===== config.mk =====
export PLATFORM = asap7
export DESIGN_NAME = operand_loader
export DESIGN_NICKNAME = d
export VERILOG_FILES = /design/src/rtl/operand_loader.sv
export SDC_FILE = /design/constraint.sdc
export NUM_CORES = 1
export LEC_CHECK = 0
export BUFFER_PORTS_ARGS = -buffer_cell BUFx2_ASAP7_75t_R
export CORE_ASPECT_RATIO = 1.75
export CORE_MARGIN = 2
export CORE_UTILIZATION = 30
export CORNER = BC
export DETAILED_ROUTE_END_ITERATION = 8
export SYNTH_ARGS = -nofsm -noshare
export SYNTH_HDL_FRONTEND = slang
export SYNTH_SLANG_ARGS = --single-unit

===== constraint.sdc =====
# times in ps, capacitances in fF
create_clock -name clk -period 199 [get_ports clk]
set_clock_uncertainty 20 [all_clocks]
set_input_delay 39.8 -clock clk [delete_from_list [all_inputs] [get_ports clk]]
set_output_delay 39.8 -clock clk [all_outputs]
set_load 0.5 [all_outputs]

===== src/rtl/operand_loader.sv =====
// Operand front end for the 2-bit ripple adder: synchronises switches and buttons,
// debounces the buttons and sequences operand loading through a three-state FSM.
module operand_loader #(
   parameter  int DEBOUNCE_CYCLES = 100000,
   localparam int CNT_W           = $clog2(DEBOUNCE_CYCLES + 1)
) (
   input  logic       clk,
   input  logic       rst,
   input  logic [1:0] sw,
   input  logic       btn_load,
   input  logic       btn_clear,
   output logic [1:0] test1,
   output logic [1:0] test2,
   output logic       operands_valid,
   output logic [1:0] state_led
);

   typedef enum logic [1:0] {
      LOAD_A = 2'b00,
      LOAD_B = 2'b01,
      READY  = 2'b10
   } state_t;

   logic [1:0] sw_meta_reg;
   logic [1:0] sw_sync_reg;
   logic [1:0] btn_raw;
   logic [1:0] pulse;
   logic       load_p;
   logic       clear_p;

   state_t     state_reg,  state_next;
   logic [1:0] test1_reg,  test1_next;
   logic [1:0] test2_reg,  test2_next;
   logic       valid_reg,  valid_next;

   assign btn_raw = {btn_clear, btn_load};

   always_ff @(posedge clk) begin
      if (rst) begin
         sw_meta_reg <= 2'b00;
         sw_sync_reg <= 2'b00;
      end else begin
         sw_meta_reg <= sw;
         sw_sync_reg <= sw_meta_reg;
      end
   end

   // Index 0 is the load button, index 1 the clear button.
   generate
      for (genvar gi = 0; gi < 2; gi++) begin : g_btn
         logic             meta_reg;
         logic             sync_reg;
         logic             deb_reg;
         logic             deb_prev_reg;
         logic [CNT_W-1:0] cnt_reg;

         always_ff @(posedge clk) begin
            if (rst) begin
               meta_reg     <= 1'b0;
               sync_reg     <= 1'b0;
               deb_reg      <= 1'b0;
               deb_prev_reg <= 1'b0;
               cnt_reg      <= '0;
            end else begin
               meta_reg     <= btn_raw[gi];
               sync_reg     <= meta_reg;
               deb_prev_reg <= deb_reg;
               if (sync_reg == deb_reg) begin
                  cnt_reg <= '0;
               end else if (cnt_reg == CNT_W'(DEBOUNCE_CYCLES - 1)) begin
                  // Mismatch has persisted for DEBOUNCE_CYCLES samples: accept it.
                  deb_reg <= sync_reg;
                  cnt_reg <= '0;
               end else begin
                  cnt_reg <= cnt_reg + CNT_W'(1);
               end
            end
         end

         assign pulse[gi] = deb_reg & ~deb_prev_reg;
      end
   endgenerate

   assign load_p  = pulse[0];
   assign clear_p = pulse[1];

   always_ff @(posedge clk) begin
      if (rst) begin
         state_reg <= LOAD_A;
         test1_reg <= 2'b00;
         test2_reg <= 2'b00;
         valid_reg <= 1'b0;
      end else begin
         state_reg <= state_next;
         test1_reg <= test1_next;
         test2_reg <= test2_next;
         valid_reg <= valid_next;
      end
   end

   always_comb begin
      state_next = state_reg;
      test1_next = test1_reg;
      test2_next = test2_reg;
      if (clear_p) begin
         state_next = LOAD_A;
         test1_next = 2'b00;
         test2_next = 2'b00;
      end else if (load_p) begin
         case (state_reg)
            LOAD_A: begin
               test1_next = sw_sync_reg;
               state_next = LOAD_B;
            end
            LOAD_B: begin
               test2_next = sw_sync_reg;
               state_next = READY;
            end
            READY: begin
               test1_next = sw_sync_reg;
               state_next = LOAD_B;
            end
            default: state_next = LOAD_A;
         endcase
      end
      valid_next = (state_next == READY);
   end

   assign test1          = test1_reg;
   assign test2          = test2_reg;
   assign operands_valid = valid_reg;
   assign state_led      = state_reg;

endmodule


==> impl_metrics.csv, run 1 <==
group,metric,value,unit
outcome,status,"finished, final reports clean",
cts,cts_buffers,5,
grt,grt_pass1_wl,878,microns
synth,seq_area_frac_synth,0.472,
critical_path,worst_setup_path_start_kind,"flip-flop",
run,max_cap_viol_count,0,
grt,grt_pass1_vias,2117,
cts,cts.sinks,53,
drt,drt_iter0_drc,47,
die,die_w,11.9,microns
final_layout,diodes,0,
sta,final.setup.worst_slack,8.04,ps
grt,globalRoute.totalOverflow,0,
synth,synth-seq-cells,53,
drt,dr.pass1.iters,2,
critical_path,endpoint_kind,"flip-flop",
drt,viasPerCell,5.28,
drt,wire_per_inst,1.36,microns
sta,period_minus_slack,191,ps
drt,via_count,2038,
sta,period_share,0.960,
sta,max_slew_margin,0.877,
drt,drc,0,
final_layout,nFillCells,528,
synth,netlist_area,32.8,sq um
cts,cts_resized,0,
place,gp_congestion,0.534,
synth,synthCells,226,
critical_path,max_stage_delay,43,ps
place,hpwl,407,microns
cts,clock_latency,45,ps
final_layout,multi_input_area,15.6,sq um
cts,post-cts-setup-buffer-count,0,
drt,route.m4.wl,21,microns
critical_path,worst_r2r_endpoint,"g_btn[1].cnt_reg[13]$_SDFF_PP0_",
power_and_ir_drop,power_density,17100,nW/um^2
critical_path,arrival,209,ps
synth,ys_warn_count,1,
synth,synth_nets,232,
min_path,hold_depth,4,
sta,fin_tns_setup,0,ps
sta,rsz0062_at_grt,"false",
power_and_ir_drop,power,0.702,mW
sta,setup-violations-final,0,
final_layout,largest_reg_flops,34,
sta,report.final.hold_viol_count,0,
grt,gr-usage-all-layers,0.0320,
min_path,holdCritStartpoint,"btn_clear",
critical_path,reg2reg_depth,5,
critical_path,cp.required,217,ps
final_layout,drive_above_1_share,0.427,
cts,h-tree-depth,2,
place,port_buffers,12,
cts,clkSlewWorstSetupHoldPaths,23,ps
cts,cts_tree,"done",
synth,avgSynthCellArea,0.145,sq um
critical_path,worstSetupStartpoint,"g_btn[1].cnt_reg[4]$_SDFF_PP0_",
cts,cts_root_buffer,"BUFx4",
critical_path,crit_chain,"OR5x1 -> BUFx6f -> OR4x1 -> NAND2x1 -> OA211x2",
power_and_ir_drop,leakage,27.0,nW
final_layout,nets,291,
cts,cts_hold_buf,10,
drt,wirelength,525,microns
drt,ant_nets,0,
critical_path,crit_slowest_cell,"OR5x1",
drt,drt-m2-wl,185,microns
cts,cts_buffer_depth,2,
grt,grt_max_degree,17,
die,initial_core_util,0.310,
final_layout,syn2layout_area_growth,25.3,%
min_path,hold_path.class,"input port to flip-flop",
sta,fmax,5.24,GHz
sta,drv_slew,0,
critical_path,rrSetupSlack,8,ps
die,core_area,106,sq um
die,fp.dieArea,212,sq um
die,die_y,17.8,microns
critical_path,path_max_fanout,10,
die,design.portCount,13,
die,rows,50,
min_path,worstHoldEndpoint,"g_btn[1].meta_reg$_SDFF_PP0_",
critical_path,r2r_start,"g_btn[1].cnt_reg[4]$_SDFF_PP0_",
power_and_ir_drop,ir_drop,4110,uV
critical_path,path_class,"flip-flop to flip-flop",
drt,routed-wl-m3,301,microns
final_layout,register_area,15.5,sq um
place,place_ws,5.10,ps
sta,tightest_slew,39.3,ps
synth,synth.distinct_cells,28,
==> final cells by class <==
cell class / instances / share of cell area
clock buffers: 7 / 0.0259
clock inverters: 1 / 0.00177
inverters: 22 / 0.0234
multi-input cells: 145 / 0.380
flip-flops and latches: 53 / 0.376
well taps: 100 / 0.0710
repair buffers: 58 / 0.121
==> cell usage after synthesis <==
| master | n | area, sq um |
|---|---|---|
| AOI21x1 | 2 | 0.233 |
| OA211x2 | 10 | 1.17 |
| AO21x1 | 3 | 0.262 |
| INVx1 | 22 | 0.962 |
| OR3x1 | 11 | 0.962 |
| AOI211x1 | 1 | 0.175 |
| AND2x2 | 17 | 1.49 |
| XNOR2x2 | 2 | 0.321 |
| DFFHQNx1 | 53 | 15.5 |
| OR4x1 | 8 | 0.816 |
| OR2x2 | 8 | 0.700 |
| OA21x2 | 1 | 0.102 |
| AND3x1 | 16 | 1.40 |
| OR5x1 | 8 | 0.933 |
| NOR3x2 | 1 | 0.292 |
| AND3x2 | 2 | 0.204 |
| NAND2x1 | 18 | 1.57 |
| BUFx3 | 1 | 0.0875 |
| OA31x2 | 3 | 0.656 |
| OR3x2 | 2 | 0.204 |
| NOR3x1 | 2 | 0.321 |
| BUFx6f | 4 | 0.583 |
| NOR2x1 | 4 | 0.350 |
| AND5x1 | 1 | 0.117 |
| XOR2x2 | 9 | 1.44 |
| BUFx2 | 1 | 0.0729 |
| OAI21x1 | 15 | 1.75 |
| AND2x4 | 1 | 0.146 |
==> kinds of logic after synthesis <==
logic type / after synthesis / synth area share
XOR/XNOR: 11 / 0.0538
buffers and inverters: 28 / 0.0520
AO/OA/AOI/OAI: 35 / 0.133
flip-flops: 53 / 0.472
AND/OR/NAND/NOR: 99 / 0.290
==> layout by cell type, fill, tap and decap left out, types with 3 or more instances in the layout <==
| cell | count |
|---|---|
| OAI21x1 | 15 |
| BUFx4 | 5 |
| NAND2x1 | 18 |
| OR4x1 | 8 |
| OR2x2 | 8 |
| AO21x1 | 3 |
| OA211x2 | 10 |
| INVx1 | 22 |
| DFFHQNx1 | 53 |
| NOR2x1 | 4 |
| AND2x2 | 17 |
| AND3x1 | 16 |
| OA31x2 | 3 |
| BUFx3 | 32 |
| BUFx6f | 4 |
| OR5x1 | 8 |
| BUFx2 | 22 |
| XOR2x2 | 9 |
| OR3x1 | 11 |
==> worst max path at each step <==
stage	endpoint	slack [ps]	depth (start not counted)
2_1_floorplan	g_btn[0].cnt_reg[9]$_SDFF_PP0_	-1	5
3_3_place_gp	g_btn[1].cnt_reg[16]$_SDFF_PP0_	6	5
3_5_place_dp	g_btn[1].cnt_reg[12]$_SDFF_PP0_	5	5
4_1_cts	g_btn[1].cnt_reg[12]$_SDFF_PP0_	9	5
5_1_grt	g_btn[1].cnt_reg[16]$_SDFF_PP0_	4	5
6_report	g_btn[1].cnt_reg[13]$_SDFF_PP0_	8	5
==> power by group <==
part	internal [mW]	leakage [nW]	total (mW)	switching, mW
Combinational	0.0126	17.4	0.0218	0.00913
Clock	0.142	0.973	0.277	0.135
Sequential	0.401	8.71	0.403	0.00180
==> stage by stage <==
step | area (sq um) | utilization | hold WS (ps) | instances
after global routing | 41.1 | 0.389 | 6.69 | 386
after CTS | 41.1 | 0.389 | 6.60 | 386
after global placement | 39.2 | 0.371 | 13.0 | 368
after detailed placement | 39.2 | 0.371 | 13.0 | 368
final | 41.1 | 0.389 | 7.94 | 386
after floorplan | 32.8 | - | 12.8 | 226
==> worst max-delay path, delay by kind of cell, from the launching register on <==
family                 cells  cell delay, ps
and+or+nand+nor            3              81
DFF                        1              41
buffers and inverters      1              21
AOI/OAI and AO/OA          1              19
==> layer usage <==
layer	track usage	share of wire
M2	0.0557	0.35
M3	0.0727	0.57
M4	0.0106	0.040
M5	0.0146	0.032
M6	0	0
M7	0	0
Note: power is estimated with default switching activity, not from simulation.
==> run 2, diff against run 1 <==
--- a/config.mk
+++ b/config.mk
@@ -5,11 +5,13 @@
 export SDC_FILE = /design/constraint.sdc
 export NUM_CORES = 1
 export LEC_CHECK = 0
+export ABC_AREA = 1
 export BUFFER_PORTS_ARGS = -buffer_cell BUFx2_ASAP7_75t_R
 export CORE_ASPECT_RATIO = 1.75
 export CORE_MARGIN = 2
 export CORE_UTILIZATION = 30
 export CORNER = BC
+export CTS_BUF_LIST = BUFx2_ASAP7_75t_R
 export DETAILED_ROUTE_END_ITERATION = 8
 export SYNTH_ARGS = -nofsm -noshare
 export SYNTH_HDL_FRONTEND = slang
==> impl_metrics.csv, run 2 <==
group,metric,value,unit
final_layout,diodes,0,
cts,clkSlewWorstSetupHoldPaths,38,ps
place,gp_congestion,0.528,
critical_path,arrival,202,ps
synth,synth_compound_area_frac,0.0868,
sta,drv_slew,0,
synth,synth.area.top_cells,"DFFHQNx1, NOR2x1, NAND2x1",
place,hpwl,457,microns
cts,clock_latency,45,ps
final_layout,nets,355,
critical_path,r2r_start,"g_btn[1].deb_reg$_SDFFE_PP0P_",
die,die_y,19.0,microns
run,max_cap_viol_count,0,
synth,seq_area_frac_synth,0.403,
final_layout,nFillCells,631,
synth,synth_fa_ha_area_frac,0,
grt,globalRoute.totalOverflow,0,
synth,synth_most_common_cell,"NOR2x1",
power_and_ir_drop,ir_drop,4410,uV
grt,grt_pass1_vias,2345,
drt,routed-wl-m3,327,microns
die,design.portCount,13,
die,rows,54,
power_and_ir_drop,p_sw,0.150,mW
die,fp.dieArea,238,sq um
critical_path,endpoint_kind,"flip-flop",
sta,tightest_slew,38.0,ps
critical_path,worst_r2r_endpoint,"g_btn[1].cnt_reg[4]$_SDFF_PP0_",
synth,yosys.area_share.simple,0.366,
critical_path,worstSetupStartpoint,"g_btn[1].deb_reg$_SDFFE_PP0P_",
sta,timing.hold.ws,6.61,ps
power_and_ir_drop,p_sw_frac,0.244,
drt,dr.pass1.iters,2,
synth,synth_nets,299,
outcome,status,"finished, final reports clean",
final_layout,largest_reg_flops,34,
synth,synth_common_cells,"NOR2x1, DFFHQNx1, INVx1",
power_and_ir_drop,clkPwrFrac,0.302,
final_layout,mostFrequentLayoutCells,"NOR2x1, DFFHQNx1, INVx1",
drt,via_count,2224,
sta,period_share,0.942,
die,core_area,124,sq um
synth,synthXorXnorAreaFrac,0.0712,
grt,grt_pass1_wl,973,microns
final_layout,syn2layout_area_growth,19.7,%
synth,yosys.area.top_type,"DFFHQNx1",
power_and_ir_drop,leakage,28.5,nW
synth,ys_warn_count,1,
synth,synth.distinct_cells,27,
drt,ant_nets,0,
critical_path,crit_path_end,"g_btn[1].cnt_reg[4]$_SDFF_PP0_",
drt,viasPerCell,4.86,
grt,gr-usage-all-layers,0.0301,
sta,rsz0062_at_grt,"false",
synth,synth-seq-cells,53,
final_layout,layout_commonest_cell,"NOR2x1",
cts,cts_buffer_depth,2,
sta,setup-violations-final,0,
drt,wirelength,554,microns
cts,cts_buffers,5,
critical_path,reg2reg_depth,6,
synth,async_reset_ff_frac,0,
die,die_w,12.5,microns
sta,fmax,5.33,GHz
synth,synthCells,293,
power_and_ir_drop,sequentialPowerShare,0.659,
critical_path,rrSetupSlack,11,ps
final_layout,drive_above_1_share,0.314,
cts,cts_tree,"done",
cts,cts_root_buffer,"BUFx2",
drt,drt-m2-wl,195,microns
synth,synth_top_area_share,0.403,
synth,synth_comb_area_leader,"simple AND/OR/NAND/NOR gates",
critical_path,path_max_fanout,7,
sta,period_minus_slack,188,ps
power_and_ir_drop,p_int,0.464,mW
synth,netlist_area,38.3,sq um
die,initial_core_util,0.310,
drt,wire_per_inst,1.21,microns
sta,report.final.hold_viol_count,0,
drt,drt_iter0_drc,19,
synth,avgSynthCellArea,0.131,sq um
grt,grt_max_degree,17,
synth,synth-main-ff-cell,"DFFHQNx1",
min_path,hold_path.class,"input port to flip-flop",
drt,route.m4.wl,17,microns
critical_path,cp.required,213,ps
sta,max_slew_margin,0.881,
place,port_buffers,12,
drt,drc,0,
sta,fin_tns_setup,0,ps
critical_path,path_class,"flip-flop to flip-flop",
cts,h-tree-depth,2,
power_and_ir_drop,power_density,13400,nW/um^2
power_and_ir_drop,combPwrFrac,0.039,
critical_path,worst_setup_path_start_kind,"flip-flop",
cts,cts.sinks,53,
run 2: worst min path at each step:
stage / end / start / slack [ps] / cells past startpoint
floorplan: g_btn[0].sync_reg$_SDFF_PP0_ / g_btn[0].meta_reg$_SDFF_PP0_ / 13 / 1
global placement: sw_sync_reg[1]$_SDFF_PP0_ / sw_meta_reg[1]$_SDFF_PP0_ / 13 / 1
detailed placement: sw_sync_reg[1]$_SDFF_PP0_ / sw_meta_reg[1]$_SDFF_PP0_ / 13 / 1
CTS: sw_meta_reg[1]$_SDFF_PP0_ / sw[1] / 6 / 4
global route: sw_meta_reg[0]$_SDFF_PP0_ / sw[0] / 5 / 4
finish: sw_meta_reg[0]$_SDFF_PP0_ / sw[0] / 7 / 4
run 2: power by group through the flow:
stage	registers [mW]	clock network [mW]	logic [mW]
2_1_floorplan	0.419	0	0.0144
3_3_place_gp	0.419	0	0.0176
3_5_place_dp	0.419	0	0.0177
4_1_cts	0.404	0.191	0.0220
5_1_grt	0.404	0.200	0.0253
6_report	0.404	0.185	0.0241
run 2: kinds of logic (layout without fill, tap and decap cells):
| family | after synthesis | count (layout) |
|---|---|---|
| AND/OR/NAND/NOR | 144 | 144 |
| XOR/XNOR | 17 | 17 |
| AO/OA/AOI/OAI | 30 | 30 |
| buffers and inverters | 49 | 106 |
| flip-flops | 53 | 53 |
run 2: critical path, cell delays in order (launching register included):
cell      delay, ps
DFFHQNx1         51
XNOR2x2          29
NOR2x1            9
INVx1             8
AOI21x1          21
BUFx6f           20
AND3x1           18
run 2: area by class of cell:
cell class	count	area (sq um)	area share
clock buffer	6	0.437	0.00954
sequential	53	15.5	0.337
timing repair buffer	55	4.61	0.100
inverter	43	1.95	0.0426
clock inverter	2	0.175	0.00382
tap	108	3.15	0.0687
multi-input combinational	191	20.1	0.438
run 2: routing by layer:
metal,up-vias,share of wire,track usage
M4,13,0.031,0.00930
M7,-,0,0
M3,30,0.59,0.0741
M6,0,0,0
M2,1174,0.35,0.0514
M1,1007,-,-
M5,0,0.023,0.00866
run 2: stage by stage:
step,area (sq um),util,power [mW],worst slack [ps],instances
after floorplan,38.3,-,0.434,6.47,293
after global placement,43.8,0.354,0.437,10.2,432
after detailed placement,43.8,0.354,0.437,8.89,432
after CTS,45.1,0.365,0.617,2.97,450
after global routing,45.9,0.371,0.630,3.27,458
final,45.9,0.371,0.613,11.4,458
run 2: repair_timing:
action                                  4_1_cts  5_1_grt
hold buffers                                 10        0
hold endpoints to repair                      5        0
gates resized for setup                       0        0
setup buffers                                 0        8
endpoints found under the setup margin        0        9
==> run 3, diff against run 2 <==
--- a/config.mk
+++ b/config.mk
@@ -13,6 +13,7 @@
 export CORNER = BC
 export CTS_BUF_LIST = BUFx2_ASAP7_75t_R
 export DETAILED_ROUTE_END_ITERATION = 8
+export SETUP_SLACK_MARGIN = 50.0
 export SYNTH_ARGS = -nofsm -noshare
 export SYNTH_HDL_FRONTEND = slang
 export SYNTH_SLANG_ARGS = --single-unit
==> impl_metrics.csv, run 3 (same netlist as run 2, synthesis figures left out) <==
group,metric,value,unit
drt,wirelength,594,microns
power_and_ir_drop,ir_drop,3090,uV
place,gp_congestion,0.538,
final_layout,layout_commonest_cell,"BUFx3",
sta,period_minus_slack,181,ps
grt,gr-usage-all-layers,0.0316,
sta,report.final.hold_viol_count,0,
power_and_ir_drop,power_density,12200,nW/um^2
die,fp.dieArea,238,sq um
cts,cts_buffers,5,
grt,globalRoute.totalOverflow,0,
critical_path,endpoint_kind,"flip-flop",
grt,grt_pass1_vias,2409,
critical_path,path_max_fanout,7,
drt,drt_iter0_drc,37,
final_layout,nFillCells,628,
sta,rsz0062_at_grt,"true",
place,hpwl,456,microns
grt,grt_max_degree,17,
drt,via_count,2332,
cts,h-tree-depth,2,
drt,viasPerCell,4.79,
sta,fin_tns_setup,0,ps
die,initial_core_util,0.310,
drt,dr.pass1.iters,3,
die,core_area,124,sq um
critical_path,path_class,"flip-flop to flip-flop",
die,rows,54,
sta,drv_slew,0,
outcome,status,"finished, final reports clean",
drt,wire_per_inst,1.22,microns
sta,setup-violations-final,0,
die,design.portCount,13,
die,die_w,12.5,microns
power_and_ir_drop,leakage,33.7,nW
sta,max_slew_margin,0.875,
final_layout,diodes,0,
sta,timing.hold.ws,5.01,ps
final_layout,syn2layout_area_growth,29.3,%
cts,cts.sinks,53,
final_layout,nets,384,
run,max_cap_viol_count,0,
cts,clkSlewWorstSetupHoldPaths,35,ps
sta,period_share,0.912,
grt,grt_pass1_wl,1010,microns
final_layout,drive_above_1_share,0.409,
place,port_buffers,12,
die,die_y,19.0,microns
cts,clock_latency,44,ps
sta,tightest_slew,39.9,ps
critical_path,arrival,197,ps
drt,drc,0,
final_layout,largest_reg_flops,34,
min_path,hold_path.class,"input port to flip-flop",
critical_path,cp.required,215,ps
final_layout,multi_input_area,20.9,sq um
final_layout,register_area,15.5,sq um
sta,fmax,5.51,GHz
cts,cts_buffer_depth,2,
final_layout,mostFrequentLayoutCells,"BUFx3, NOR2x1, DFFHQNx1",
drt,ant_nets,0,
cts,cts_tree,"done",
cts,cts_root_buffer,"BUFx2",
critical_path,worst_setup_path_start_kind,"flip-flop",
[run 3: cell count changes in the layout (fill, tap and decap cells not counted), sizes merged]
| cell | before | now |
|---|---|---|
| INV | 45 | 46 |
| BUF | 61 | 89 |
[run 3: path summary, 6_finish.rpt]
check,startpoint,endpoint,slack [ps],cells after the start
worst max-delay path,g_btn[0].cnt_reg[3]$_SDFF_PP0_,g_btn[0].cnt_reg[15]$_SDFF_PP0_,18,6
worst min-delay path,rst,test2[1]$_SDFFE_PP0P_,5,5
worst max register to register,g_btn[0].cnt_reg[3]$_SDFF_PP0_,g_btn[0].cnt_reg[15]$_SDFF_PP0_,18,6
worst min register to register,sw_meta_reg[0]$_SDFF_PP0_,sw_sync_reg[0]$_SDFF_PP0_,14,1
[run 3: what timing repair did]
item / 4_1_cts / 5_1_grt
gates cloned: 0 / 1
hold endpoints to repair: 7 / 0
resized for setup: 17 / 9
hold buffers: 11 / 0
pin swaps: 14 / 14
endpoints found under the setup margin: 45 / 49
setup buffers: 24 / 12
[run 3: stage by stage]
stage	setup WS (ps)	cells	instance area [sq um]	total power, mW	util
4_1_cts	15.0	474	48.0	0.610	0.388
3_5_place_dp	7.80	431	43.9	0.437	0.355
3_3_place_gp	9.71	431	43.9	0.436	0.355
5_1_grt	9.47	487	49.5	0.625	0.401
2_1_floorplan	8.77	293	38.7	0.435	-
6_report	17.5	487	49.5	0.606	0.401
[run 3: where the power goes]
group | switching, mW | total, mW | internal [mW]
Sequential | 0.00209 | 0.404 | 0.402
Combinational | 0.0120 | 0.0254 | 0.0134
Clock | 0.135 | 0.177 | 0.0419
Total | 0.149 | 0.606 | 0.457
[run 3: metal layers]
layer / track usage / wire [microns] / part of all wire / vias up
M1: - / - / - / 1063
M2: 0.0542 / 206 / 0.35 / 1217
M3: 0.0766 / 353 / 0.59 / 33
M4: 0.0108 / 21 / 0.035 / 19
M5: 0.00933 / 13 / 0.022 / 0
M6: 0 / 0 / 0 / 0
M7: 0 / 0 / 0 / -
[run 3: final cells by class]
type                    instances  share of cell area
multi-input cells             191               0.421
clock buffers                   5             0.00736
well taps                     108              0.0636
flip-flops and latches         53               0.312
clock inverters                 3             0.00412
inverters                      43              0.0424
repair buffers                 84               0.149
[run 3: critical path, stage by stage (launching register included)]
cell,delay (ps)
DFFHQNx1,46
NOR2x1,18
NAND2x2,22
NOR2x1,18
NAND2x1,17
XOR2x2,23
NOR2x1,7
